File: src/rtl/diagnostics_core.sv
// diagnostics_core
//
// SPI-slave diagnostics controller. An external host halts the CPU, reads and
// writes the shadow RAM while halted, streams the VRAM window, and selects the
// active memory configuration.
//
// Ports:
//   clk, reset           system clock, synchronous active-high reset
//   halt                 1 = CPU halted, RAM bus owned by this block
//   spi_cs/clk/in        SPI slave inputs (mode 0, async to clk)
//   spi_out              SPI MISO, MSB first, 0 while idle
//   ram_address/wdata    RAM bus address and write data
//   ram_rdata            RAM read data, valid 1 clk after ram_cs
//   ram_we, ram_cs       RAM write strobe / access strobe (1-clk pulses)
//   configuration        boot configuration from the flash loader
//   vram_read_address    VRAM read offset
//   vram_output          VRAM read data, 1 clk latency
//   vram_read_clock      VRAM read clock (same as clk)
//   config_byte          active configuration select
//   vram_size            number of valid VRAM bytes
module diagnostics_core #(
    parameter int CONFIG_BITS = 5,
    parameter int VRAM_AW     = 11
) (
    input  logic                   clk,
    input  logic                   reset,
    output logic                   halt,
    input  logic                   spi_cs,
    input  logic                   spi_clk,
    input  logic                   spi_in,
    output logic                   spi_out,
    output logic [15:0]            ram_address,
    input  logic [7:0]             ram_rdata,
    output logic [7:0]             ram_wdata,
    output logic                   ram_we,
    output logic                   ram_cs,
    input  logic [CONFIG_BITS-1:0] configuration,
    output logic [VRAM_AW-1:0]     vram_read_address,
    input  logic [7:0]             vram_output,
    output logic                   vram_read_clock,
    output logic [CONFIG_BITS-1:0] config_byte,
    input  logic [VRAM_AW-1:0]     vram_size
);

    localparam logic [7:0] CMD_HALT      = 8'h01;
    localparam logic [7:0] CMD_RUN       = 8'h02;
    localparam logic [7:0] CMD_READ      = 8'h03;
    localparam logic [7:0] CMD_WRITE     = 8'h04;
    localparam logic [7:0] CMD_SET_CFG   = 8'h05;
    localparam logic [7:0] CMD_READ_VRAM = 8'h06;
    localparam logic [7:0] CMD_GET_CFG   = 8'h07;

    typedef enum logic [2:0] {
        S_IDLE,
        S_CMD,
        S_ADDR_HI,
        S_ADDR_LO,
        S_DATA,
        S_CFG,
        S_STREAM
    } state_t;

    state_t      state;
    logic [7:0]  cmd;
    logic [2:0]  cs_sync;     // [1:0] synchronizer, [2] previous value
    logic [2:0]  sclk_sync;
    logic [1:0]  mosi_sync;
    logic [2:0]  bit_cnt;
    logic [7:0]  rx_shift;
    logic [7:0]  tx_shift;
    logic [7:0]  tx_buf;      // next byte to present, loaded at byte boundary
    logic [7:0]  addr_hi;
    logic        cfg_pending; // GET_CFG still owes the config_byte reply
    logic        vram_req_p0;
    logic        vram_vld_p1;
    logic        ram_vld_p1;

    logic        cs_fall;
    logic        cs_rise;
    logic        sclk_rise;
    logic        sclk_fall;
    logic        in_txn;
    logic        byte_done;
    logic [7:0]  rx_byte;

    // Next VRAM offset: wraps when the following offset would reach vram_size;
    // an empty window pins the offset at 0.
    function automatic logic [VRAM_AW-1:0] next_vram_off(
        input logic [VRAM_AW-1:0] off,
        input logic [VRAM_AW-1:0] size
    );
        logic [VRAM_AW:0] inc;
        inc = {1'b0, off} + (VRAM_AW+1)'(1);
        if (size == '0 || inc == {1'b0, size})
            return '0;
        return inc[VRAM_AW-1:0];
    endfunction

    assign vram_read_clock = clk;
    assign spi_out         = tx_shift[7];

    assign cs_fall   = ~cs_sync[1] &  cs_sync[2];
    assign cs_rise   =  cs_sync[1] & ~cs_sync[2];
    assign sclk_rise =  sclk_sync[1] & ~sclk_sync[2];
    assign sclk_fall = ~sclk_sync[1] &  sclk_sync[2];
    assign in_txn    = (state != S_IDLE) && !cs_sync[1];
    assign rx_byte   = {rx_shift[6:0], mosi_sync[1]};
    assign byte_done = in_txn && sclk_rise && (bit_cnt == 3'd7);

    always_ff @(posedge clk) begin
        if (reset) begin
            state             <= S_IDLE;
            cmd               <= 8'h00;
            cs_sync           <= 3'b111;
            sclk_sync         <= 3'b000;
            mosi_sync         <= 2'b00;
            bit_cnt           <= 3'd0;
            rx_shift          <= 8'h00;
            tx_shift          <= 8'h00;
            tx_buf            <= 8'h00;
            addr_hi           <= 8'h00;
            cfg_pending       <= 1'b0;
            vram_req_p0       <= 1'b0;
            vram_vld_p1       <= 1'b0;
            ram_vld_p1        <= 1'b0;
            halt              <= 1'b0;
            ram_cs            <= 1'b0;
            ram_we            <= 1'b0;
            ram_address       <= 16'h0000;
            ram_wdata         <= 8'h00;
            vram_read_address <= '0;
            config_byte       <= configuration;
        end else begin
            cs_sync   <= {cs_sync[1:0], spi_cs};
            sclk_sync <= {sclk_sync[1:0], spi_clk};
            mosi_sync <= {mosi_sync[0], spi_in};

            // Strobes are single-cycle unless re-armed below.
            ram_cs      <= 1'b0;
            ram_we      <= 1'b0;
            vram_req_p0 <= 1'b0;

            // --- stage p1: read strobe seen by memory, data arrives next clk
            ram_vld_p1  <= ram_cs & ~ram_we;
            vram_vld_p1 <= vram_req_p0;

            // --- stage p2: capture read data into the tx buffer
            if (ram_vld_p1)
                tx_buf <= ram_rdata;
            if (vram_vld_p1)
                tx_buf <= vram_output;

            // Write address advances the clk after the write pulse.
            if (ram_cs && ram_we)
                ram_address <= ram_address + 16'd1;

            if (cs_rise) begin
                state    <= S_IDLE;
                bit_cnt  <= 3'd0;
                tx_shift <= 8'h00;
            end else if (cs_fall) begin
                state       <= S_CMD;
                bit_cnt     <= 3'd0;
                tx_shift    <= {7'b0, halt};
                tx_buf      <= 8'h00;
                cfg_pending <= 1'b0;
            end else if (in_txn) begin
                if (sclk_rise) begin
                    rx_shift <= rx_byte;
                    bit_cnt  <= bit_cnt + 3'd1;
                end
                // bit_cnt is 0 only on the fall that follows a byte's 8th rise.
                if (sclk_fall)
                    tx_shift <= (bit_cnt == 3'd0) ? tx_buf : {tx_shift[6:0], 1'b0};

                if (byte_done) begin
                    tx_buf <= 8'h00;
                    case (state)
                        S_CMD: begin
                            cmd   <= rx_byte;
                            state <= S_STREAM;
                            case (rx_byte)
                                CMD_HALT:    halt <= 1'b1;
                                CMD_RUN:     halt <= 1'b0;
                                CMD_READ,
                                CMD_WRITE:   state <= S_ADDR_HI;
                                CMD_SET_CFG: state <= S_CFG;
                                CMD_READ_VRAM: begin
                                    vram_read_address <= '0;
                                    vram_req_p0       <= 1'b1;
                                end
                                CMD_GET_CFG: begin
                                    tx_buf      <= 8'(configuration);
                                    cfg_pending <= 1'b1;
                                end
                                default: ;
                            endcase
                        end
                        S_ADDR_HI: begin
                            addr_hi <= rx_byte;
                            state   <= S_ADDR_LO;
                        end
                        S_ADDR_LO: begin
                            ram_address <= {addr_hi, rx_byte};
                            state       <= S_DATA;
                            // Prefetch the first read byte.
                            if (cmd == CMD_READ)
                                ram_cs <= halt;
                        end
                        S_DATA: begin
                            if (cmd == CMD_READ) begin
                                ram_address <= ram_address + 16'd1;
                                ram_cs      <= halt;
                            end else if (halt) begin
                                ram_wdata <= rx_byte;
                                ram_cs    <= 1'b1;
                                ram_we    <= 1'b1;
                            end
                        end
                        S_CFG: begin
                            config_byte <= rx_byte[CONFIG_BITS-1:0];
                            state       <= S_STREAM;
                        end
                        S_STREAM: begin
                            if (cmd == CMD_READ_VRAM) begin
                                vram_read_address <= next_vram_off(vram_read_address, vram_size);
                                vram_req_p0       <= 1'b1;
                            end else if (cmd == CMD_GET_CFG && cfg_pending) begin
                                tx_buf      <= 8'(config_byte);
                                cfg_pending <= 1'b0;
                            end
                        end
                        default: state <= S_IDLE;
                    endcase
                end
            end
        end
    end

endmodule

File: config.mk
export PLATFORM = asap7
export DESIGN_NAME = diagnostics_core
export DESIGN_NICKNAME = d
export VERILOG_FILES = /design/src/rtl/diagnostics_core.sv
export SDC_FILE = /design/constraint.sdc
export NUM_CORES = 1
export LEC_CHECK = 0
export BUFFER_PORTS_ARGS = -buffer_cell BUFx2_ASAP7_75t_R
export CAP_MARGIN = 25
export CORE_MARGIN = 1
export CORE_UTILIZATION = 54
export CORNER = BC
export DETAILED_ROUTE_END_ITERATION = 8
export PLACE_DENSITY = 0.84
export SYNTH_ARGS = -nofsm -noshare
export SYNTH_HDL_FRONTEND = slang
export SYNTH_SLANG_ARGS = --single-unit
export TNS_END_PERCENT = 20
File: constraint.sdc
# times in ps, capacitances in fF
create_clock -name clk -period 280 [get_ports clk]
set_input_delay 0 -clock clk [delete_from_list [all_inputs] [get_ports clk]]
set_output_delay 0 -clock clk [all_outputs]
set_load 1 [all_outputs]
-- Yosys cells after proc, flatten, opt, wreduce, memory -nomap -nowiden
Index checks and enable logic that the tools add are counted.
- register bits: 100
- input port bits: 37
- output and inout port bits: 45
- word-level logic and storage cells: 167
- add/subtract/negate cells: 3
- eq/ne operators: 26
- mux-type cells: 60
- bitwise gates (word level): 17
- reductions and logical operators: 38
- operators by type and width (cell ; number):
    16-bit two-way mux ; 6
    8-bit two-way mux ; 7
    8-bit by 3-bit equality test with 1-bit output, second input constant ; 6
    5-bit two-way mux ; 9
    11-bit two-way mux ; 4
    16-bit one-hot mux with 2 select lines ; 1
    1-bit two-way mux ; 25
    8-bit by 2-bit equality test with 1-bit output, second input constant ; 3
    11-bit one-hot mux with 2 select lines ; 1
    7-bit AND reduction ; 3
    16-bit by 1-bit adder with 16-bit output, second input constant ; 1
    2-bit nonzero test ; 8
    3-bit one-hot mux with 5 select lines ; 1
    5-bit AND reduction ; 3
    11-bit by 1-bit adder with 12-bit output, second input constant ; 1
    12-bit by 11-bit equality test with 1-bit output ; 1
    3-bit equality test, second input constant ; 4
    1-bit inverter ; 12
    11-bit logical NOT ; 1
    5-bit one-hot mux with 2 select lines ; 1
    8-bit by 1-bit equality test with 1-bit output, second input constant ; 1
    2-bit inequality test, second input constant ; 4
    1-bit one-hot mux with 2 select lines ; 4
    7-bit OR reduction ; 1
    other kinds (20) ; 36

-- Depth between registers and ports, before layout
Gate-level depths: netlist of run 1.
- depth after elaboration: 14
- gate-level depth with buffers: 9

==> results.py, run 1 <==
metrics = {
    "outcome": {
        "status": "complete, no violations",
    },
    "critical_path": {
        "worst_path_max_delay_cell": "OR4x2",
        "cp.required_ps": 322,
        "critical_path_peak_fanout": 16,
        "crit_type": "flop to flop",
        "crit_path_max_incr_delay_ps": 56,
        "critical_path_buf_inv_count": 0,
        "worstSetupEndpointType": "flop",
        "crit_path_cell_trace": "OR4x2 > OR4x1 > XNOR2x1 > OA211x2 > AO22x2 > NAND2x2",
        "critical_path.startpoint_type": "flop",
        "critPathArrivalTime_ps": 297,
        "critical-path-top-delay-family": "simple AND/OR/NAND/NOR gates",
    },
    "run": {
        "timing.max_cap.violations": 0,
    },
    "power_and_ir_drop": {
        "power_per_cell_area_nw_per_um2": 9160,
        "p_clk_frac": 0.333,
        "power.leakage_nw": 70.0,
        "power.net_switching_mw": 0.233,
        "internal_power_mw": 0.697,
        "power.combinational.fraction": 0.084,
        "irDropWorstVdd_uv": 2970,
        "power.sequential.fraction": 0.583,
        "power.switching_fraction": 0.250,
    },
    "clocking": {
        "clockRootBuffer": "BUFx4",
        "number_of_cts_inserted_buffers": 9,
        "clock_tree_from_tritoncts": "built",
        "cts_buffer_depth": 2,
        "htreeDepth": 3,
        "clk_pin_slew_ps": 23,
        "clock_latency_ps": 50,
    },
    "logic_synthesis": {
        "ranking_of_synthesized_cells_by_area": "DFFHQNx1 (33%), OA211x2 (10%), NAND2x1 (6.5%)",
        "post_synth_instance_area_sq_um": 89.3,
        "syn-num-nets": 753,
        "yosys.area.top_type_share": 0.327,
        "postSynthAreaPerCell_sq_um": 0.125,
        "synth.yosys.seq_area_share": 0.327,
        "async_flop_share": 0,
        "synth_largest_area_cell": "DFFHQNx1",
        "ys_dominant_reg_cell": "DFFHQNx1",
        "post_synth_most_frequent_cells": "DFFHQNx1 (100), INVx1 (93), OA211x2 (78)",
        "post-synth-top-count-cell": "DFFHQNx1",
        "postSynthRegisterBits": 100,
        "synth.distinct_cells": 43,
        "netlist_instances": 716,
        "ys_warns": 1,
    },
    "floorplanning": {
        "die-height_um": 14.9,
        "start_util": 0.550,
        "fp-row-count": 47,
        "die_outline_width_um": 14.9,
        "design.core.area_sq_um": 162,
        "io_count": 82,
        "design.die.area_sq_um": 221,
    },
    "placement": {
        "dpl_worst_slack_ps": 26.4,
        "hpwlAfterDp_mm": 1.44,
        "numPortBuffers": 81,
        "placer_congestion": 0.608,
        "place_area_sq_um": 95.5,
    },
    "global_routing": {
        "maximum_number_of_pins_on_one_net_before_global_route_repair": 49,
        "groute.usage.overall": 0.108,
        "overflow": 0,
        "grt_pass1_wl_mm": 3.20,
        "grt_pass1_vias": 6798,
    },
    "timing": {
        "rel_slew_slack": 0.692,
        "max_freq_mhz": 3920,
        "final_hold_viol_count": 0,
        "finalSetupTns_ps": 0,
        "setup-violations-final": 0,
        "period_share": 0.910,
        "finalHoldWorstSlack_ps": 2.70,
        "post-route-worst-setup-slack_ps": 25.1,
        "period_needed_ps": 255,
        "tightestPinTransition_ps": 98.4,
        "skew_ps": 3.38,
        "final_max_slew_viol_count": 0,
        "setup_repair_after_global_routing_missed_its_margin": "false",
    },
    "finish": {
        "layout-drive-gt1-share": 0.433,
        "final_net_count": 876,
        "layout_area_overhead_pct": 13.6,
        "final_cell_area_sq_um": 101,
        "insertedDiodeCount": 0,
    },
    "routing": {
        "detail_route.first_pass.iterations": 4,
        "drt-initial-drc-count": 335,
        "drcViolationCount": 0,
        "drt-wirelength-per-cell_um": 2.09,
        "vias": 7231,
        "detail_route.wirelength_mm": 1.96,
        "antenna_violating_nets_post_route": 0,
        "viasPerCell": 7.72,
    },
    "min_path": {
        "hold_path.class": "primary input to flop",
    },
}
cell usage in the layout (no fill, tap or decap), types with 2 or more instances in the layout:
master    synthesis  routed
BUFx2            35     138
DFFHQNx1        100     100
INVx1            93      93
OA211x2          78      78
NAND2x1          66      66
OR4x1            33      33
AO21x1           30      30
OR3x1            25      25
XNOR2x2          25      25
BUFx3             6      25
AND3x1           24      24
AND2x2           21      21
NOR2x1           19      19
AND4x1           19      19
AO32x1           19      19
OAI21x1          15      15
OR2x2            15      15
OA21x2           13      13
AOI21x1          11      11
OR5x1             9       9
BUFx4             0       9
NAND2x2           7       7
AND5x1            6       6
AO22x2            6       6
XOR2x2            5       5
AO222x2           4       4
INVx3             0       4
AO22x1            3       3
OA31x2            2       2
AND5x2            2       2
AOI22x1           2       2
NAND3x1           2       2
worst min-delay path, stage by stage:
cell and delay [ps]:
BUFx2 10, BUFx2 12, BUFx3 31, AOI21x1 11
layout make-up:
cell class                      instances  area [sq um]
Clock buffer                           11          1.22
Multi-Input combinational cell        471          51.3
Inverter                               93          4.07
Timing Repair Buffer                  163          12.3
Sequential cell                       100          29.2
Tap cell                               94          2.74
Clock inverter                          5         0.612
Fill cell                             829          60.9
what timing repair did:
action,CTS,global route
hold buffers,57,0
endpoints found under the hold margin,28,0
endpoints found under the setup margin,0,0
setup buffers,0,0
gates resized for setup,0,0
registers in the layout (all words and copies together), names as in the netlist, 5 cells and up:
name / cells
ram_address: 16
config_byte: 5
cmd: 8
tx_shift: 8
ram_wdata: 8
vram_read_address: 11
addr_hi: 8
rx_shift: 7
tx_buf: 8
power groups by stage:
stage / Combinational (mW) / Clock [mW] / Sequential, mW
after floorplan: 0.0424 / 0.00688 / 0.563
after global placement: 0.0604 / 0.00688 / 0.564
after detailed placement: 0.0614 / 0.00688 / 0.564
after CTS: 0.0773 / 0.312 / 0.542
after global routing: 0.0815 / 0.326 / 0.542
final: 0.0783 / 0.310 / 0.542
cell families (layout without fill, tap and decap cells):
logic type | count (synthesis) | after routing | synth area share
adders and majority gates | 1 | 1 | 0.00147
and+or+nand+nor | 253 | 253 | 0.276
buffers and inverters | 145 | 272 | 0.0986
xor gates and xnor gates | 31 | 31 | 0.0558
AOI/OAI and AO/OA | 186 | 186 | 0.241
DFF | 100 | 100 | 0.327
through the flow:
step           cells  power (mW)  utilization
2_1_floorplan    716       0.612            -
3_3_place_gp     865       0.631        0.588
3_5_place_dp     865       0.632        0.588
4_1_cts          937       0.931        0.625
5_1_grt          937       0.950        0.625
6_report         937       0.930        0.625
per-layer routing:
metal | vias to the layer above | track usage | wire [um]
M5 | 0 | 0.0387 | 81
M4 | 88 | 0.0268 | 203
M3 | 529 | 0.220 | 981
M1 | 2793 | - | -
M6 | 0 | 0 | 0
M7 | - | 0 | 0
M2 | 3821 | 0.240 | 690
worst paths after layout:
path / start / end / slack (ps) / depth (start not counted)
worst max-delay path: vram_read_address[3] / vram_read_address[4] / 25 / 6
worst min-delay path: reset / vram_read_address[0] / 3 / 4
worst max register to register: vram_read_address[3] / vram_read_address[4] / 25 / 6
worst min register to register: vram_req_p0 / vram_vld_p1 / 30 / 1
Note: power is estimated with default switching activity, not from simulation.
==> run 2: changes to the inputs <==
--- a/config.mk
+++ b/config.mk
@@ -5,12 +5,14 @@
 export SDC_FILE = /design/constraint.sdc
 export NUM_CORES = 1
 export LEC_CHECK = 0
+export ABC_AREA = 1
 export BUFFER_PORTS_ARGS = -buffer_cell BUFx2_ASAP7_75t_R
 export CAP_MARGIN = 25
 export CORE_MARGIN = 1
 export CORE_UTILIZATION = 54
 export CORNER = BC
 export DETAILED_ROUTE_END_ITERATION = 8
+export GPL_TIMING_DRIVEN = 1
 export PLACE_DENSITY = 0.84
 export SYNTH_ARGS = -nofsm -noshare
 export SYNTH_HDL_FRONTEND = slang
==> results.py, run 2 <==
metrics = {
    "outcome": {
        "status": "complete, no violations",
    },
    "timing": {
        "post-route-worst-setup-slack_ps": 15.4,
        "final_hold_viol_count": 0,
        "finalSetupTns_ps": 0,
        "period_needed_ps": 265,
        "finalHoldWorstSlack_ps": 2.98,
        "period_share": 0.945,
        "final_max_slew_viol_count": 0,
        "rel_slew_slack": 0.614,
        "skew_ps": 3.85,
        "setup-violations-final": 0,
        "setup_repair_after_global_routing_missed_its_margin": "false",
        "tightestPinTransition_ps": 123,
        "max_freq_mhz": 3780,
    },
    "logic_synthesis": {
        "yosys.area.top_type_share": 0.300,
        "async_flop_share": 0,
        "netlist_instances": 820,
        "syn-num-nets": 857,
        "ys_dominant_reg_cell": "DFFHQNx1",
        "post_synth_most_frequent_cells": "NAND2x1 (119), DFFHQNx1 (100), INVx1 (99)",
        "ys_warns": 1,
        "synth.distinct_cells": 32,
        "ranking_of_synthesized_cells_by_area": "DFFHQNx1 (30%), NAND2x1 (11%), NOR2x1 (8.2%)",
        "postSynthRegisterBits": 100,
        "synth.yosys.seq_area_share": 0.300,
        "post_synth_instance_area_sq_um": 97.0,
        "synth_largest_area_cell": "DFFHQNx1",
        "postSynthAreaPerCell_sq_um": 0.118,
        "post-synth-top-count-cell": "NAND2x1",
    },
    "placement": {
        "numPortBuffers": 81,
        "placer_congestion": 0.551,
        "dpl_worst_slack_ps": 22.9,
        "dpl.cell_count": 979,
        "hpwlAfterDp_mm": 1.44,
    },
    "routing": {
        "antenna_violating_nets_post_route": 0,
        "drt-wirelength-per-cell_um": 1.86,
        "detail_route.wirelength_mm": 1.94,
        "vias": 7369,
        "drt-initial-drc-count": 211,
        "drcViolationCount": 0,
        "viasPerCell": 7.04,
        "detail_route.first_pass.iterations": 4,
    },
    "critical_path": {
        "reg2regPathDepth": 8,
        "critPathArrivalTime_ps": 302,
        "worst_path_max_delay_cell": "DFFHQNx1",
        "crit_type": "flop to flop",
        "cp.required_ps": 317,
        "critical_path.startpoint_type": "flop",
        "crit_path_cell_trace": "NAND2x2 > OA21x2 > AND3x1 > AND3x1 > BUFx3 > AND4x1 > NAND2x1 > AOI21x1",
        "crit_path_max_incr_delay_ps": 58,
        "critical_path_peak_fanout": 12,
        "worstSetupEndpointType": "flop",
        "critical-path-top-cell-by-count": "AND3x1",
    },
    "finish": {
        "fillCellCount": 931,
        "insertedDiodeCount": 0,
        "final_core_area_utilization": 0.626,
        "instances_no_fill": 1047,
        "mostFrequentLayoutCell": "BUFx2",
        "mostFrequentLayoutCells": "BUFx2 (133), NAND2x1 (119), DFFHQNx1 (100)",
        "largest-register": "ram_address",
        "layout_area_overhead_pct": 13.8,
        "final_net_count": 981,
        "layout-drive-gt1-share": 0.322,
        "number_of_flip_flops_in_the_largest_register": 16,
        "largestRegisters": "ram_address: 16 flops, vram_read_address: 11 flops",
    },
    "clocking": {
        "ctsResizeCount": 0,
        "number_of_cts_inserted_buffers": 9,
        "cts_buffer_depth": 2,
        "clk_pin_slew_ps": 23,
        "htreeDepth": 3,
        "clockRootBuffer": "BUFx4",
        "clock_latency_ps": 50,
        "clock_tree_from_tritoncts": "built",
    },
    "floorplanning": {
        "die_outline_width_um": 15.4,
        "design.die.area_sq_um": 237,
        "fp-row-count": 49,
        "design.core.area_sq_um": 176,
        "io_count": 82,
        "die-height_um": 15.4,
        "start_util": 0.550,
    },
    "min_path": {
        "cell_count_of_the_worst_hold_path": 5,
        "hold_path.class": "primary input to flop",
    },
    "global_routing": {
        "maximum_number_of_pins_on_one_net_before_global_route_repair": 35,
        "grt_pass1_vias": 6819,
        "groute.usage.overall": 0.100,
        "grt_pass1_wl_mm": 3.17,
        "overflow": 0,
    },
    "power_and_ir_drop": {
        "power_per_cell_area_nw_per_um2": 9690,
        "power.leakage_nw": 73.3,
        "irDropWorstVdd_uv": 4740,
    },
    "run": {
        "timing.max_cap.violations": 0,
    },
}
==> run 2: changes by cell type after synthesis, moves of 16 or more <==
cell,before,now
AND3x1,24,40
OR3x1,25,3
NAND2x1,66,119
OR4x1,33,6
AO32x1,19,0
XNOR2x2,25,4
AOI21x1,11,56
OA211x2,78,33
OA21x2,13,42
OAI21x1,15,39
NOR2x1,19,91
==> run 2: final cells by class <==
cell class / count / area [sq um] / share of cell area
tap: 98 / 2.86 / 0.0259
timing repair buffer: 154 / 11.7 / 0.106
inverter: 104 / 4.62 / 0.0419
clock inverter: 1 / 0.102 / 0.000924
clock buffer: 16 / 2.68 / 0.0243
sequential: 100 / 29.2 / 0.264
multi-input combinational: 574 / 59.3 / 0.537
==> run 2: worst paths after layout <==
| check | startpoint | slack, ps | to |
|---|---|---|---|
| hold reg to reg | cs_sync[0] | 27 | cs_sync[1] |
| hold / removal | vram_output[3] | 3 | tx_buf[3] |
| setup reg to reg | state[0] | 15 | vram_read_address[9] |
| setup / recovery | state[0] | 15 | vram_read_address[9] |
==> run 2: report_power, final <==
group	switching [mW]	leakage [nW]	total (mW)	internal, mW
Combinational	0.0356	54.5	0.0728	0.0371
Clock	0.194	2.50	0.454	0.260
Sequential	0.00386	16.3	0.542	0.538
==> run 2: worst max-delay path, delay by kind of cell (launching register included) <==
kind            cells  cell delay, ps
simple gates        5             124
flops               1              58
buf+inv             1              33
compound gates      2              32
==> run 2: logic make-up (layout without fill, tap and decap cells) <==
family                    Yosys count  count (layout)  synth area share
and+or+nand+nor                   336             336             0.329
AOI/OAI and AO/OA                 220             220             0.252
buffers and inverters             146             275            0.0889
DFF                               100             100             0.300
xor gates and xnor gates           18              18            0.0297
==> run 2: metal layers <==
metal	up-vias	GRT usage	wire [um]
M7	-	0	0
M6	0	0	0
M5	0	0.0212	43
M4	60	0.0238	199
M3	430	0.203	966
M2	3926	0.237	735
M1	2953	-	-
==> run 2: timing repair <==
item	CTS	global route
hold buffers	49	3
endpoints found under the setup margin	0	0
endpoints found under the hold margin	21	3
setup buffers	0	0
==> run 2: per-stage QoR <==
| step | total power [mW] | cell area [sq um] |
|---|---|---|
| final | 1.07 | 110 |
| after global routing | 1.09 | 110 |
| after CTS | 1.07 | 110 |
| after detailed placement | 0.630 | 104 |
| after global placement | 0.629 | 104 |
| after floorplan | 0.610 | 97.0 |
==> run 3: changes to the inputs <==
--- a/config.mk
+++ b/config.mk
@@ -9,11 +9,11 @@
 export BUFFER_PORTS_ARGS = -buffer_cell BUFx2_ASAP7_75t_R
 export CAP_MARGIN = 25
 export CORE_MARGIN = 1
-export CORE_UTILIZATION = 54
+export CORE_UTILIZATION = 60
 export CORNER = BC
 export DETAILED_ROUTE_END_ITERATION = 8
 export GPL_TIMING_DRIVEN = 1
-export PLACE_DENSITY = 0.84
+export PLACE_DENSITY = 0.91
 export SYNTH_ARGS = -nofsm -noshare
 export SYNTH_HDL_FRONTEND = slang
 export SYNTH_SLANG_ARGS = --single-unit
==> results.py, run 3 (synthesis gave the netlist of run 2 again) <==
metrics = {
    "outcome": {
        "status": "complete, no violations",
    },
    "floorplanning": {
        "design.die.area_sq_um": 217,
        "die-height_um": 14.7,
        "die_outline_width_um": 14.7,
        "fp-row-count": 46,
        "io_count": 82,
        "start_util": 0.616,
        "design.core.area_sq_um": 158,
    },
    "clocking": {
        "clock_tree_from_tritoncts": "built",
        "clock_latency_ps": 50,
        "number_of_cts_inserted_buffers": 9,
        "cts_buffer_depth": 2,
        "htreeDepth": 3,
        "clk_pin_slew_ps": 22,
        "clockRootBuffer": "BUFx4",
        "ctsResizeCount": 0,
    },
    "power_and_ir_drop": {
        "power.leakage_nw": 71.9,
        "irDropWorstVdd_uv": 3400,
        "power.net_switching_mw": 0.227,
        "p_clk_frac": 0.344,
        "internal_power_mw": 0.709,
        "power.sequential.fraction": 0.580,
        "power.combinational.fraction": 0.077,
        "power_per_cell_area_nw_per_um2": 8600,
        "power.switching_fraction": 0.243,
    },
    "finish": {
        "layout_area_overhead_pct": 12.2,
        "number_of_flip_flops_in_the_largest_register": 16,
        "instances_no_fill": 1035,
        "final_net_count": 975,
        "fillCellCount": 772,
        "insertedDiodeCount": 0,
        "largest-register": "ram_address",
        "largestRegisters": "ram_address: 16 flops, vram_read_address: 11 flops",
        "layout-drive-gt1-share": 0.318,
        "mostFrequentLayoutCells": "BUFx2 (133), NAND2x1 (119), DFFHQNx1 (100)",
        "mostFrequentLayoutCell": "BUFx2",
        "final_cell_area_sq_um": 109,
    },
    "placement": {
        "dpl.cell_count": 970,
        "numPortBuffers": 81,
        "hpwlAfterDp_mm": 1.46,
        "place_area_sq_um": 104,
        "placer_congestion": 0.565,
    },
    "timing": {
        "skew_ps": 4.10,
        "final_max_slew_viol_count": 0,
        "setup-violations-final": 0,
        "setup_repair_after_global_routing_missed_its_margin": "false",
        "final_hold_viol_count": 0,
        "period_share": 0.950,
        "tightestPinTransition_ps": 117,
        "max_freq_mhz": 3760,
        "rel_slew_slack": 0.635,
        "finalSetupTns_ps": 0,
        "period_needed_ps": 266,
    },
    "global_routing": {
        "overflow": 0,
        "top_usage_layer": "M2",
        "grt_util_m4": 0.0278,
        "maximum_number_of_pins_on_one_net_before_global_route_repair": 32,
        "grt_pass1_wl_mm": 3.16,
        "global_route.usage.m3": 0.232,
        "groute.usage.overall": 0.112,
        "grt_pass1_vias": 6902,
        "grt_use_m2": 0.256,
    },
    "min_path": {
        "cell_count_of_the_worst_hold_path": 5,
        "hp-start": "vram_output[3]",
        "hold_path.class": "primary input to flop",
        "worstHoldEndpoint": "tx_buf[3]",
    },
    "routing": {
        "detail_route.wirelength_mm": 1.94,
        "drcViolationCount": 0,
        "drt-initial-drc-count": 153,
        "detail_route.first_pass.iterations": 4,
        "drt-wirelength-per-cell_um": 1.87,
        "vias": 7330,
        "viasPerCell": 7.08,
        "antenna_violating_nets_post_route": 0,
    },
    "critical_path": {
        "crit_path_cell_trace": "NAND2x2 > OA21x2 > AND3x1 > AND3x1 > BUFx6f > NAND2x2 > NAND2x1 > OA211x2",
        "reg2regPathDepth": 8,
        "cp.required_ps": 322,
        "r2r_end": "addr_hi[5]",
        "critPathArrivalTime_ps": 308,
        "crit_path_max_incr_delay_ps": 59,
        "worst-r2r-setup-slack_ps": 14,
        "critical_path_peak_fanout": 18,
        "worst_path_max_delay_cell": "DFFHQNx1",
        "critical_path.startpoint_type": "flop",
        "r2r-start": "state[0]",
        "worstSetupEndpointType": "flop",
        "crit_type": "flop to flop",
    },
    "run": {
        "timing.max_cap.violations": 0,
    },
}
[run 3: per-stage QoR]
step	hold WS (ps)	total power [mW]	setup WS, ps	util
global placement	10.6	0.629	20.7	0.657
detailed placement	10.6	0.630	16.6	0.657
CTS	0.446	0.936	16.9	0.690
finish	2.35	0.936	14.1	0.691
floorplan	2.15	0.610	44.7	-
global route	0.190	0.955	5.85	0.691
[run 3: worst max-delay path, delay by kind of cell, from the launching register on]
kind                   cells  cell delay [ps]
AOI/OAI and AO/OA          2               44
DFF                        1               59
and+or+nand+nor            5              123
buffers and inverters      1               25
[run 3: layout make-up]
cell class / instances / area (sq um) / area share
Clock buffer: 15 / 1.56 / 0.0143
Multi-Input combinational cell: 574 / 59.3 / 0.544
Tap cell: 92 / 2.68 / 0.0246
Inverter: 104 / 4.62 / 0.0425
Sequential cell: 100 / 29.2 / 0.268
Timing Repair Buffer: 148 / 11.4 / 0.104
Clock inverter: 2 / 0.204 / 0.00188
[run 3: how the worst max path moves through the flow]
stage	start	endpoint	slack [ps]	cells past startpoint
2_1_floorplan	state[1]	cmd[5]	45	10
3_3_place_gp	state[0]	addr_hi[4]	21	8
3_5_place_dp	state[0]	addr_hi[5]	17	8
4_1_cts	state[0]	vram_read_address[3]	17	9
5_1_grt	state[0]	vram_read_address[4]	6	9
6_report	state[0]	addr_hi[5]	14	8
[run 3: metal layers]
layer	routed length [um]	vias up
M1	-	2941
M2	712	3879
M3	968	437
M4	201	73
M5	57	0
M6	0	0
M7	0	-
[run 3: power groups by stage]
stage | logic, mW | clock network (mW) | registers, mW
detailed placement | 0.0585 | 0.00688 | 0.564
CTS | 0.0711 | 0.322 | 0.542
global route | 0.0750 | 0.337 | 0.543
finish | 0.0719 | 0.322 | 0.542
global placement | 0.0578 | 0.00688 | 0.564
floorplan | 0.0392 | 0.00688 | 0.564
[run 3: what timing repair did]
| item | CTS | global route |
|---|---|---|
| setup buffers | 0 | 0 |
| hold buffers | 48 | 1 |
| endpoints found under the hold margin | 24 | 1 |
